<file path="src/rtl/fadd_norm_round_pipe.sv">
// Three-stage back end of the binary32 adder: signed magnitude add, normalize, round/pack.
// Valid/ready pipeline; every stage advances when the stage after it is empty or advancing.
module fadd_norm_round_pipe (
    input  logic        clk,
    input  logic        rst_n,
    input  logic        in_valid,
    output logic        in_ready,
    input  logic [2:0]  rm,
    input  logic        sign1,
    input  logic        sign2,
    input  logic [7:0]  exp_res,
    input  logic [47:0] man1_al,
    input  logic [47:0] man2_al,
    input  logic        nan,
    input  logic        inf1,
    input  logic        inf2,
    input  logic        zero,
    output logic        out_valid,
    input  logic        out_ready,
    output logic [31:0] result,
    output logic [4:0]  fflags
);
    localparam int unsigned MAN_W = 48;
    localparam int unsigned EXP_W = 8;
    localparam logic [2:0]  RM_RNE = 3'd0;
    localparam logic [2:0]  RM_RTZ = 3'd1;
    localparam logic [2:0]  RM_RDN = 3'd2;
    localparam logic [2:0]  RM_RUP = 3'd3;
    localparam logic [2:0]  RM_RMM = 3'd4;
    localparam logic [31:0] QNAN   = 32'h7FC0_0000;
    localparam logic [31:0] MAXFIN = 32'h7F7F_FFFF;

    typedef struct packed {
        logic [MAN_W-1:0] sum;
        logic             sgn;
        logic [EXP_W-1:0] exp;
        logic [2:0]       rm;
        logic             spec;
        logic [31:0]      spec_res;
        logic             spec_nv;
    } s1_t;

    typedef struct packed {
        logic [MAN_W-1:0] man;
        logic             sgn;
        logic [EXP_W:0]   exp;
        logic [2:0]       rm;
        logic             spec;
        logic [31:0]      spec_res;
        logic             spec_nv;
    } s2_t;

    // The align stage already classified zeros; the sum itself is authoritative here.
    logic unused_zero;
    assign unused_zero = zero;

    s1_t s1_q, s1_c;
    s2_t s2_q, s2_c;
    logic        s1_valid, s2_valid;
    logic        s1_ready, s2_ready, s3_ready;
    logic [31:0] res_c;
    logic [4:0]  flags_c;

    assign s3_ready = ~out_valid | out_ready;
    assign s2_ready = ~s2_valid | s3_ready;
    assign s1_ready = ~s1_valid | s2_ready;
    assign in_ready = s1_ready;

    function automatic logic [5:0] lzc46(input logic [46:0] v);
        lzc46 = 6'd47;
        for (int i = 0; i <= 46; i++) begin
            if (v[i]) lzc46 = 6'(46 - i);
        end
    endfunction

    // Stage 1: magnitude add/subtract and special-case resolution.
    always_comb begin
        s1_c     = '0;
        s1_c.rm  = (rm > RM_RMM) ? RM_RNE : rm;
        s1_c.exp = exp_res;
        if (sign1 == sign2) begin
            s1_c.sum = MAN_W'(man1_al + man2_al);
            s1_c.sgn = sign1;
        end else if (man1_al > man2_al) begin
            s1_c.sum = MAN_W'(man1_al - man2_al);
            s1_c.sgn = sign1;
        end else if (man2_al > man1_al) begin
            s1_c.sum = MAN_W'(man2_al - man1_al);
            s1_c.sgn = sign2;
        end else begin
            s1_c.sum = '0;
            s1_c.sgn = (s1_c.rm == RM_RDN);
        end
        s1_c.spec = nan | inf1 | inf2;
        if (nan) begin
            s1_c.spec_res = QNAN;
        end else if (inf1 & inf2 & (sign1 != sign2)) begin
            s1_c.spec_res = QNAN;
            s1_c.spec_nv  = 1'b1;
        end else if (inf1) begin
            s1_c.spec_res = {sign1, 8'hFF, 23'd0};
        end else begin
            s1_c.spec_res = {sign2, 8'hFF, 23'd0};
        end
    end

    // Stage 2: normalize, limited so a tiny result stays at effective exponent 1.
    logic [7:0] eff_exp, shamt, lim;
    logic [7:0] lz8;
    always_comb begin
        s2_c          = '0;
        s2_c.sgn      = s1_q.sgn;
        s2_c.rm       = s1_q.rm;
        s2_c.spec     = s1_q.spec;
        s2_c.spec_res = s1_q.spec_res;
        s2_c.spec_nv  = s1_q.spec_nv;
        eff_exp       = (s1_q.exp == 8'd0) ? 8'd1 : s1_q.exp;
        lim           = eff_exp - 8'd1;
        lz8           = {2'b00, lzc46(s1_q.sum[46:0])};
        shamt         = (lz8 < lim) ? lz8 : lim;
        if (s1_q.sum[47]) begin
            s2_c.man = {1'b0, s1_q.sum[47:2], s1_q.sum[1] | s1_q.sum[0]};
            s2_c.exp = 9'(eff_exp) + 9'd1;
        end else if (s1_q.sum == '0) begin
            s2_c.man = '0;
            s2_c.exp = '0;
        end else begin
            s2_c.man = s1_q.sum << shamt;
            s2_c.exp = s2_c.man[46] ? 9'(eff_exp - shamt) : 9'd0;
        end
    end

    // Stage 3: round, detect overflow/underflow, pack, apply specials.
    logic [23:0] sig;
    logic [24:0] sig_r;
    logic [9:0]  exp_r;
    logic        g, r, st, nx, up, tiny, to_inf;
    always_comb begin
        sig    = s2_q.man[46:23];
        g      = s2_q.man[22];
        r      = s2_q.man[21];
        st     = |s2_q.man[20:0];
        nx     = g | r | st;
        tiny   = (s2_q.exp == 9'd0) && (s2_q.man != '0);
        case (s2_q.rm)
            RM_RTZ:  up = 1'b0;
            RM_RDN:  up = nx & s2_q.sgn;
            RM_RUP:  up = nx & ~s2_q.sgn;
            RM_RMM:  up = g;
            default: up = g & (r | st | sig[0]);
        endcase
        sig_r = {1'b0, sig} + 25'(up);
        exp_r = {1'b0, s2_q.exp};
        if (sig_r[24]) begin
            sig_r = sig_r >> 1;
            exp_r = exp_r + 10'd1;
        end else if ((s2_q.exp == 9'd0) && sig_r[23]) begin
            exp_r = 10'd1;
        end
        to_inf = (s2_q.rm == RM_RNE) | (s2_q.rm == RM_RMM) |
                 ((s2_q.rm == RM_RUP) & ~s2_q.sgn) | ((s2_q.rm == RM_RDN) & s2_q.sgn);
        if (s2_q.spec) begin
            res_c   = s2_q.spec_res;
            flags_c = {s2_q.spec_nv, 4'b0000};
        end else if (exp_r >= 10'd255) begin
            res_c   = to_inf ? {s2_q.sgn, 8'hFF, 23'd0} : {s2_q.sgn, MAXFIN[30:0]};
            flags_c = 5'b00101;
        end else begin
            res_c   = {s2_q.sgn, exp_r[7:0], sig_r[22:0]};
            flags_c = {3'b000, tiny & nx, nx};
        end
    end

    always_ff @(posedge clk or negedge rst_n) begin
        if (!rst_n) begin
            s1_valid  <= 1'b0;
            s2_valid  <= 1'b0;
            out_valid <= 1'b0;
            s1_q      <= '0;
            s2_q      <= '0;
            result    <= '0;
            fflags    <= '0;
        end else begin
            if (s1_ready) begin
                s1_valid <= in_valid;
                if (in_valid) s1_q <= s1_c;
            end
            if (s2_ready) begin
                s2_valid <= s1_valid;
                if (s1_valid) s2_q <= s2_c;
            end
            if (s3_ready) begin
                out_valid <= s2_valid;
                if (s2_valid) begin
                    result <= res_c;
                    fflags <= flags_c;
                end
            end
        end
    end
endmodule
</file>
<file path="config.mk">
export PLATFORM = asap7
export DESIGN_NAME = fadd_norm_round_pipe
export DESIGN_NICKNAME = d
export VERILOG_FILES = /design/src/rtl/fadd_norm_round_pipe.sv
export SDC_FILE = /design/constraint.sdc
export NUM_CORES = 1
export LEC_CHECK = 0
export BUFFER_PORTS_ARGS = -buffer_cell BUFx2_ASAP7_75t_R
export CAP_MARGIN = 20
export CORE_UTILIZATION = 30
export CORNER = TC
export CTS_CLUSTER_SIZE = 40
export DETAILED_ROUTE_END_ITERATION = 12
export SYNTH_ARGS = -nofsm -noshare
export SYNTH_HDL_FRONTEND = slang
export SYNTH_SLANG_ARGS = --single-unit
</file>
<file path="constraint.sdc">
# times in ps, capacitances in fF
create_clock -name clk -period 765 [get_ports clk]
set_input_delay 76.5 -clock clk [delete_from_list [all_inputs] [get_ports clk]]
set_output_delay 76.5 -clock clk [all_outputs]
set_load 0.5 [all_outputs]
</file>
==> metrics.txt, run 1 <==
outcome=finished, final reports clean; CP endpoint kind=flip-flop; vias in the first global route=22900; ANT cells=0; # H-tree levels=4; top-area cell type share of the netlist area=20.2%; Post-synth top cells=INVx1, AO21x1, NAND2x1, BUFx2, AND2x2; Sink Count=169; nets=3139; post-synthesis cell area=317 sq um; CP Class=flip-flop to flip-flop; Net Sw Power=0.825 mW; Post-Route Skew=8.26 ps; drt wl/cell=2.62 um; CTS clk-pin slew, worst paths=15 ps; Synth Instances=2734; Final Max Slew Viols=0; fin util=33.4%; Final Hold Slack=13.8 ps; Hold Violations, Final=0; Worst path max stage delay=73 ps; Post-Syn Area per Cell=0.116 sq um; Die Ht=34.5 um; Seq pwr share=21.4%; Fmax=1320 MHz; top cells by area, synth=DFFASRHQNx1, AO21x1, MAJx2; critical-path maximum fanout=47; Seq/Total Area, Yosys=20.2%; antenna-violating nets left=0; io pins=156; CTS tree=built; design area=351 sq um; HPWL Detailed=7010 um; CTS root buf=BUFx8; post-synthesis register bit count=169; worst skew pair latency=84 ps; placer congestion estimate=0.596; worst path cell trace=NAND2x1 -> OA211x2 -> OA211x2 -> OA21x2 -> OA211x2 -> OA211x2 -> OA21x2 -> OA21x2 -> OA21x2 -> OA211x2 -> OR3x1 -> AO21x1 -> NAND2x1 -> INVx1 -> BUFx6f -> OR3x1 -> OAI21x1 -> AO221x1 -> AO221x1 -> AND2x2 -> AO222x2; synthesis warning total=1; crit path time final=755 ps; first-pass GRT wire length=13000 um; top_reg_cell synth=DFFASRHQNx1; arrival time at the worst endpoint=814 ps; fraction of layout cells with a size suffix above 1=38.6%; slowest library cell on the worst path=DFFASRHQNx1; CP most frequent cell=OA211x2; Worst EP required=825 ps; Max clock buf depth=2; gr ovfl total=0; Slew headroom=13.1%; total die area=1190 sq um; startpoint types=flip-flop; largest net degree at the start of global routing=100; Slew @ Worst Pin=278 ps; Max-Cap Viols=0; worst min-delay path category=input port to asynchronous set/reset pin; DR vias/cell=8.00; row count=120; number of DRC markers in iteration 0=667; Die X=34.5 um; overall power=1.91 mW; I/O Buffers=153; VDD IR max=0.00255 V; Async SR Flop Fraction=100%; Pleak=259 nW; Setup Viol. Count Final=0; setup repair after global routing missed its margin=false; Core Box Area=1050 sq um; cells on worst reg2reg path=21; clock power share=15.6%; synthesis-to-finish area growth=10.8%; Initial Util=30.1%; Num CTS Buffers=17; gr usage total=8.55%; unique cell type count in the Yosys netlist=45; drt first pass iters=4; most frequent cell after synthesis=INVx1; dpl cell area=342 sq um; combinational share of power=63.0%; drt total wl=8710 um; dominant cell type by area after synthesis=DFFASRHQNx1; routed vias=26700; PD cells=5440 nW/um^2; Pint=1.08 mW; sw frac=43.2%; crit share post-route=98.7%; Remaining DRCs=0; Post-Route Setup TNS=0 ps
## power by group through the flow
stage | Clock [mW] | Sequential (mW) | Combinational, mW
after floorplan | 0 | 0.397 | 0.993
after global placement | 0 | 0.411 | 1.19
after detailed placement | 0 | 0.412 | 1.19
after CTS | 0.301 | 0.407 | 1.19
after global routing | 0.310 | 0.413 | 1.25
final | 0.299 | 0.409 | 1.20
## registers in the layout (all words and copies together), names as in the netlist
signal and cells:
s1_q 65, s2_q 63, result 32, fflags 4, g 1, out_valid 1, r 1, s1_valid 1
s2_valid 1
## per-layer routing
metal	up-vias	GRT usage [%]	routed length, um
M5	6	1.89	213
M2	14900	21.9	3620
M6	0	0	4
M7	-	0	0
M4	117	1.83	837
M3	1472	16.2	4040
M1	10100	-	-
## through the flow
stage	instances	worst slack, ps
CTS	3328	2.53
finish	3332	10.3
detailed placement	3287	-5.24
floorplan	2902	-59.2
global placement	3287	-2.57
global route	3332	1.02
## cells by family after synthesis
group,synth area share (%)
AO/OA/AOI/OAI,34.8
flip-flops,20.2
buffers and inverters,8.45
AND/OR/NAND/NOR,23.6
adder cells (fa/ha/maj),6.18
other,0.0276
XOR/XNOR,6.74
## layout make-up
| cell class | count | area (sq um) |
|---|---|---|
| Sequential cell | 169 | 64.1 |
| Tie cell | 170 | 7.44 |
| Fill cell | 5289 | 700 |
| Inverter | 300 | 13.1 |
| Multi-Input combinational cell | 2077 | 226 |
| Timing Repair Buffer | 283 | 23.6 |
| Clock inverter | 14 | 2.74 |
| Tap cell | 301 | 8.78 |
| Clock buffer | 18 | 5.51 |
## path summary, 6_finish.rpt
check                             endpoint  slack [ps]  startpoint
worst max register to register    s2_q[38]          10    s1_q[50]
min in group clk                  s1_q[40]          14  exp_res[3]
worst min register to register    s1_q[31]          56    s1_q[31]
max in group asynchronous         s2_q[75]         598       rst_n
worst max-delay path              s2_q[38]          10    s1_q[50]
worst min-delay path            result[19]          14       rst_n
## cell usage in the layout, fill, tap and decap left out, types with 90 or more instances in the layout
master,synthesis,routed
AO21x1,295,293
OA21x2,178,178
AO221x1,90,90
AND3x1,128,128
XNOR2x2,113,113
BUFx3,1,115
DFFASRHQNx1,169,169
BUFx2,183,153
MAJx2,143,143
INVx1,300,300
OR3x1,132,132
OA211x2,121,121
NAND2x1,186,186
AND2x2,182,182
TIEHIx1,1,169
## critical path: cells and delay by family (launching register included)
family | cells | cell delay [ps]
AOI/OAI and AO/OA | 14 | 423
DFF | 1 | 73
buffers and inverters | 2 | 46
and+or+nand+nor | 5 | 168
## what timing repair did
item                       4_1_cts  5_1_grt
setup buffers                    7        5
gates cloned                     1        0
hold buffers                     1        0
gates resized for setup          5        1
setup endpoints to repair       22       21
pin swaps                        3        2
hold endpoints to repair         5        0
(Power assumes the default switching activity.)
==> run 2: changes to the inputs <==
--- a/config.mk
+++ b/config.mk
@@ -7,10 +7,13 @@
 export LEC_CHECK = 0
 export BUFFER_PORTS_ARGS = -buffer_cell BUFx2_ASAP7_75t_R
 export CAP_MARGIN = 20
-export CORE_UTILIZATION = 30
+export CELL_PAD_IN_SITES_DETAIL_PLACEMENT = 0
+export CELL_PAD_IN_SITES_GLOBAL_PLACEMENT = 1
+export CORE_UTILIZATION = 24
 export CORNER = TC
 export CTS_CLUSTER_SIZE = 40
 export DETAILED_ROUTE_END_ITERATION = 12
+export PLACE_DENSITY_LB_ADDON = 0.1
 export SYNTH_ARGS = -nofsm -noshare
 export SYNTH_HDL_FRONTEND = slang
 export SYNTH_SLANG_ARGS = --single-unit
==> run 2 against run 1 <==
Combinational power grew 5%. Sequential power shrank 2%. Power grew 2.7%. Global-route usage shrank 0.17 points. Sequential share of layout area shrank 0.20 points. Worst hold slack lost 8.0 ps. Non-clock buffer count grew 37. Wire length grew 21%. Critical path type unchanged.
==> metrics.txt, run 2 (synthesis results as in run 1) <==
gr ovfl total=0 (unchanged); Max-Cap Viols=0 (unchanged); Remaining DRCs=0 (unchanged); overall power=1.96 mW (was 1.91 mW); fraction of layout cells with a size suffix above 1=39.4% (was 38.6%); nets=3176 (was 3139); HPWL Detailed=8620 um (was 7010 um); outcome=finished, final reports clean (unchanged); max reg flops=65 (unchanged); Fmax=1310 MHz (was 1320 MHz); setup slack after layout=3.41 ps (was 10.3 ps); synthesis-to-finish area growth=12.1% (was 10.8%); worst min-delay path category=input port to asynchronous set/reset pin (unchanged); antenna-violating nets left=0 (unchanged); commonest non-fill, non-tap cell in the layout=INVx1 (unchanged); crit path time final=762 ps (was 755 ps); gr usage total=8.38% (was 8.55%); non-filler instance count after layout=3403 (was 3332); # H-tree levels=4 (unchanged); clock power share=15.3% (was 15.6%); critical-path maximum fanout=5 (was 47); Core Box Area=1310 sq um (was 1050 sq um); startpoint types=flip-flop (unchanged); arrival time at the worst endpoint=838 ps (was 814 ps); Post-Route Skew=7.30 ps (was 8.26 ps); Die X=38.3 um (was 34.5 um); CTS root buf=BUFx8 (unchanged); Setup Viol. Count Final=0 (unchanged); row count=134 (was 120); drt total wl=10600 um (was 8710 um); Sink Count=169 (unchanged); crit share post-route=99.6% (was 98.7%); drt wl/cell=3.11 um (was 2.62 um); first-pass GRT wire length=15200 um (was 13000 um); leading cell types in the layout, fill and taps excluded=INVx1, AO21x1, NAND2x1 (unchanged); VDD IR max=0.00210 V (was 0.00255 V); Slew headroom=36.4% (was 13.1%); Num CTS Buffers=17 (unchanged); Hold Violations, Final=0 (unchanged); largest reg by FF count=s1_q (unchanged); CP Class=flip-flop to flip-flop (unchanged); Max clock buf depth=2 (unchanged); dpl ws=10.5 ps (was -5.24 ps); Seq pwr share=20.4% (was 21.4%); I/O Buffers=153 (unchanged); sw frac=43.3% (was 43.2%); vias in the first global route=24100 (was 22900); combinational share of power=64.3% (was 63.0%); CTS tree=built (unchanged); total die area=1470 sq um (was 1190 sq um); Pint=1.11 mW (was 1.08 mW); setup repair after global routing missed its margin=true (was false); CP endpoint kind=flip-flop (unchanged); Final Hold Slack=5.80 ps (was 13.8 ps); Die Ht=38.3 um (was 34.5 um); PD cells=5530 nW/um^2 (was 5440 nW/um^2); Initial Util=24.1% (was 30.1%); largest net degree at the start of global routing=71 (was 100); ANT cells=0 (unchanged); Slew @ Worst Pin=204 ps (was 278 ps); CTS clk-pin slew, worst paths=14 ps (was 15 ps); Final Max Slew Viols=0 (unchanged); Fillers=6304 (was 5289); drt first pass iters=5 (was 4); routed vias=26900 (was 26700); DR vias/cell=7.91 (was 8.00); placer congestion estimate=0.567 (was 0.596); Pleak=265 nW (was 259 nW); io pins=156 (unchanged); Worst EP required=841 ps (was 825 ps); Regs by FF count=s1_q: 65 flops, s2_q: 63 flops, result: 32 flops (unchanged); Placed Cells=3366 (was 3287); Net Sw Power=0.850 mW (was 0.825 mW); number of DRC markers in iteration 0=740 (was 667); worst skew pair latency=85 ps (was 84 ps)
==> run 2: what timing repair did <==
item	in CTS	in global routing
setup buffers	0	4
endpoints found under the setup margin	0	44
endpoints found under the hold margin	1	0
hold buffers	1	0
gates resized for setup	0	8
==> run 2: layout make-up <==
cell class	count	area [sq um]	share of cell area [%]
multi-input combinational	2077	226	63.6
sequential	169	64.1	18.0
timing repair buffer	320	27.3	7.69
inverter	300	13.1	3.70
tap	336	9.80	2.76
tie	170	7.44	2.09
clock buffer	22	6.14	1.73
clock inverter	9	1.18	0.333
==> run 2: layer usage <==
layer	track usage (%)	vias up	wire length, um
M1	-	10200	-
M2	20.5	15600	4660
M3	17.4	1035	5270
M4	1.41	111	498
M5	1.19	0	154
M6	0	0	0
M7	0	-	0
==> run 2: worst max-delay path: stages, from the launching register on <==
cell         delay [ps]
DFFASRHQNx1          67
XNOR2x1              27
OR3x1                39
AO21x1               29
AO211x2              28
OR5x1                48
OR5x1                48
OR5x1                46
OR5x1                49
OR3x1                34
OR3x1                41
OR3x1                37
OR4x1                39
OR3x1                33
OA22x2               26
OA21x2               26
AO21x2               32
NAND3x2              26
BUFx4f               34
AOI21x1              10
AO21x1               24
==> run 2: final timing paths <==
path	start	slack, ps	endpoint	depth (start not counted)
worst max-delay path	s2_q[34]	3	result[13]	20
worst min-delay path	rst_n	6	result[6]	2
worst max register to register	s2_q[34]	3	result[13]	20
worst min register to register	s1_q[31]	56	s1_q[31]	1
max in group asynchronous	rst_n	572	s1_q[60]	3
min in group clk	exp_res[5]	13	s1_q[42]	2
==> run 2: power by group through the flow <==
| stage | combinational (mW) | clock, mW | sequential, mW |
|---|---|---|---|
| final | 1.26 | 0.300 | 0.400 |
| after floorplan | 0.993 | 0 | 0.397 |
| after global routing | 1.32 | 0.316 | 0.406 |
| after detailed placement | 1.26 | 0 | 0.406 |
| after CTS | 1.26 | 0.307 | 0.401 |
| after global placement | 1.26 | 0 | 0.406 |
==> run 2: per-stage QoR <==
| step | TNS, ps | instance area (sq um) | util, % |
|---|---|---|---|
| 2_1_floorplan | -1414 | 324 | - |
| 3_3_place_gp | 0 | 347 | 26.4 |
| 3_5_place_dp | 0 | 347 | 26.4 |
| 4_1_cts | 0 | 354 | 27.0 |
| 5_1_grt | -326 | 355 | 27.0 |
| 6_report | 0 | 355 | 27.0 |
==> run 3: changes to the inputs <==
--- a/config.mk
+++ b/config.mk
@@ -7,13 +7,15 @@
 export LEC_CHECK = 0
 export BUFFER_PORTS_ARGS = -buffer_cell BUFx2_ASAP7_75t_R
 export CAP_MARGIN = 20
-export CELL_PAD_IN_SITES_DETAIL_PLACEMENT = 0
+export CELL_PAD_IN_SITES_DETAIL_PLACEMENT = 1
 export CELL_PAD_IN_SITES_GLOBAL_PLACEMENT = 1
+export CORE_MARGIN = 3
 export CORE_UTILIZATION = 24
 export CORNER = TC
 export CTS_CLUSTER_SIZE = 40
 export DETAILED_ROUTE_END_ITERATION = 12
 export PLACE_DENSITY_LB_ADDON = 0.1
+export RECOVER_POWER = 50
 export SYNTH_ARGS = -nofsm -noshare
 export SYNTH_HDL_FRONTEND = slang
 export SYNTH_SLANG_ARGS = --single-unit
==> run 3 against run 2 <==
The flow now finishes with violations (slew limit). Sequential share of layout area barely moved. Largest cell class unchanged. Cell area is 0.21% lower. Sequential power grew 1%.
==> metrics.txt, run 3 (synthesis results as in run 1) <==
outcome=complete, but fails checks (was finished, final reports clean); failing checks=slew limit; CP Class=flip-flop to flip-flop (unchanged); Die Ht=42.3 um (was 38.3 um); slowest library cell on the worst path=DFFASRHQNx1 (unchanged); drt wl/cell=3.26 um (was 3.11 um); setup repair after global routing missed its margin=true (unchanged); arrival time at the worst endpoint=838 ps (about the same); first-pass GRT wire length=15800 um (was 15200 um); Sink Count=169 (unchanged); Post-Route Skew=20.9 ps (was 7.30 ps); Die X=42.3 um (was 38.3 um); I/O Buffers=153 (unchanged); largest reg by FF count=s1_q (unchanged); number of DRC markers in iteration 0=550 (was 740); leading cell types in the layout, fill and taps excluded=INVx1, AO21x1, NAND2x1 (unchanged); Pleak=263 nW (was 265 nW); CTS tree=built (unchanged); CP endpoint kind=flip-flop (unchanged); Slew @ Worst Pin=480 ps (was 204 ps); Core Box Area=1300 sq um (was 1310 sq um); Fmax=1310 MHz (about the same); drt total wl=11100 um (was 10600 um); PD cells=5530 nW/um^2 (about the same); Max-Cap Viols=0 (unchanged); vias in the first global route=24700 (was 24100); Final Hold Slack=16.0 ps (was 5.80 ps); Max clock buf depth=2 (unchanged); antenna-violating nets left=0 (unchanged); drt first pass iters=4 (was 5); worst skew pair latency=95 ps (was 85 ps); worst path cell trace=XNOR2x1 -> OR3x1 -> AO21x1 -> AO211x2 -> OR5x1 -> OR5x1 -> OR5x1 -> OR5x1 -> OR3x1 -> OR3x1 -> OR3x1 -> OR4x1 -> OR3x1 -> OA22x2 -> OA21x2 -> AO21x2 -> NAND3x2 -> BUFx3 -> AOI21x1 -> AO21x1 (was XNOR2x1 -> OR3x1 -> AO21x1 -> AO211x2 -> OR5x1 -> OR5x1 -> OR5x1 -> OR5x1 -> OR3x1 -> OR3x1 -> OR3x1 -> OR4x1 -> OR3x1 -> OA22x2 -> OA21x2 -> AO21x2 -> NAND3x2 -> BUFx4f -> AOI21x1 -> AO21x1); commonest non-fill, non-tap cell in the layout=INVx1 (unchanged); gr ovfl total=0 (unchanged); CTS root buf=BUFx8 (unchanged); Regs by FF count=s1_q: 65 flops, s2_q: 63 flops, result: 32 flops (unchanged); Final Max Slew Viols=172 (was 0); synthesis-to-finish area growth=11.8% (was 12.1%); total die area=1790 sq um (was 1470 sq um); setup slack after layout=2.15 ps (was 3.41 ps); Num CTS Buffers=17 (unchanged); worst min-delay path category=input port to flip-flop (was input port to asynchronous set/reset pin); Initial Util=24.3% (was 24.1%); io pins=156 (unchanged); fraction of layout cells with a size suffix above 1=39.3% (was 39.4%); routed vias=27100 (was 26900); HPWL Detailed=9100 um (was 8620 um); Worst EP required=840 ps (was 841 ps); crit share post-route=99.7% (was 99.6%); CP bufs+invs=1 (unchanged); CP most frequent cell=OR3x1 (unchanged); row count=133 (was 134); gr usage total=7.11% (was 8.38%); Slew headroom=-49.9% (was 36.4%); CP delay by family, top=simple AND/OR/NAND/NOR gates (unchanged); max reg flops=65 (unchanged); Worst path max stage delay=67 ps (about the same); dpl ws=0.444 ps (was 10.5 ps); # H-tree levels=4 (unchanged); largest net degree at the start of global routing=91 (was 71); Remaining DRCs=0 (unchanged); VDD IR max=0.00170 V (was 0.00210 V); placer congestion estimate=0.590 (was 0.567); Setup Viol. Count Final=0 (unchanged); Hold Violations, Final=0 (unchanged); critical-path maximum fanout=6 (was 5); ANT cells=0 (unchanged); crit path time final=763 ps (was 762 ps); Post-Route Setup TNS=0 ps (unchanged); CTS clk-pin slew, worst paths=15 ps (was 14 ps); DR vias/cell=7.97 (was 7.91); nets=3171 (was 3176); startpoint types=flip-flop (unchanged)
[run 3: cell count changes in the layout (fill, tap and decap cells not counted), sizes merged]
cell     delta
BUF         -4
CKINVDC     +2
INV         -2
[run 3: area by class of cell]
type,instances,area [sq um]
Clock inverter,9,1.62
Fill cell,7189,949
Clock buffer,23,5.98
Tie cell,170,7.44
Inverter,300,13.1
Sequential cell,169,64.1
Timing Repair Buffer,315,26.3
Multi-Input combinational cell,2077,226
Tap cell,333,9.71
[run 3: per-layer routing]
metal | part of all wire, % | vias to the layer above | global-route usage, % | wire, um
M1 | - | 10200 | - | -
M4 | 5.4 | 127 | 1.54 | 602
M6 | 0 | 0 | 0 | 0
M5 | 2.3 | 0 | 1.39 | 255
M3 | 48 | 950 | 14.4 | 5350
M7 | 0 | - | 0 | 0
M2 | 44 | 15800 | 17.0 | 4840
[run 3: worst paths after layout]
check | end | slack (ps) | start | cells past startpoint
setup / recovery | result[10] | 2 | s2_q[34] | 20
hold / removal | s1_q[41] | 16 | exp_res[4] | 3
setup reg to reg | result[10] | 2 | s2_q[34] | 20
hold reg to reg | fflags[4] | 56 | fflags[4] | 1
max in group asynchronous | s1_q[56] | 384 | rst_n | 3
min in group asynchronous | result[7] | 68 | rst_n | 2
[run 3: power breakdown]
group | internal (mW) | switching [mW] | leakage (nW)
Sequential | 0.333 | 0.0721 | 29.1
Clock | 0.171 | 0.125 | 10.5
Combinational | 0.605 | 0.654 | 223
Total | 1.11 | 0.851 | 263
[run 3: worst register-to-register path, stage by stage (launching register included)]
cell	delay (ps)
DFFASRHQNx1	67
XNOR2x1	27
OR3x1	39
AO21x1	29
AO211x2	29
OR5x1	49
OR5x1	47
OR5x1	45
OR5x1	48
OR3x1	35
OR3x1	41
OR3x1	38
OR4x1	39
OR3x1	33
OA22x2	26
OA21x2	25
AO21x2	34
NAND3x2	25
BUFx3	38
AOI21x1	13
AO21x1	24
[run 3: repair_timing]
item,CTS,global route
setup endpoints to repair,4,48
hold buffers,0,5
resized for setup,1,6
pin swaps,0,1
hold endpoints to repair,0,5
gates cloned,0,1
setup buffers,0,7
[run 3: metrics by stage]
step / instance area [sq um] / power (mW) / cells / utilization [%]
detailed placement: 346 / 1.67 / 3351 / 26.5
finish: 354 / 1.96 / 3396 / 27.2
global placement: 346 / 1.67 / 3351 / 26.5
floorplan: 324 / 1.39 / 2902 / -
global route: 354 / 2.04 / 3396 / 27.2
CTS: 353 / 1.97 / 3383 / 27.1
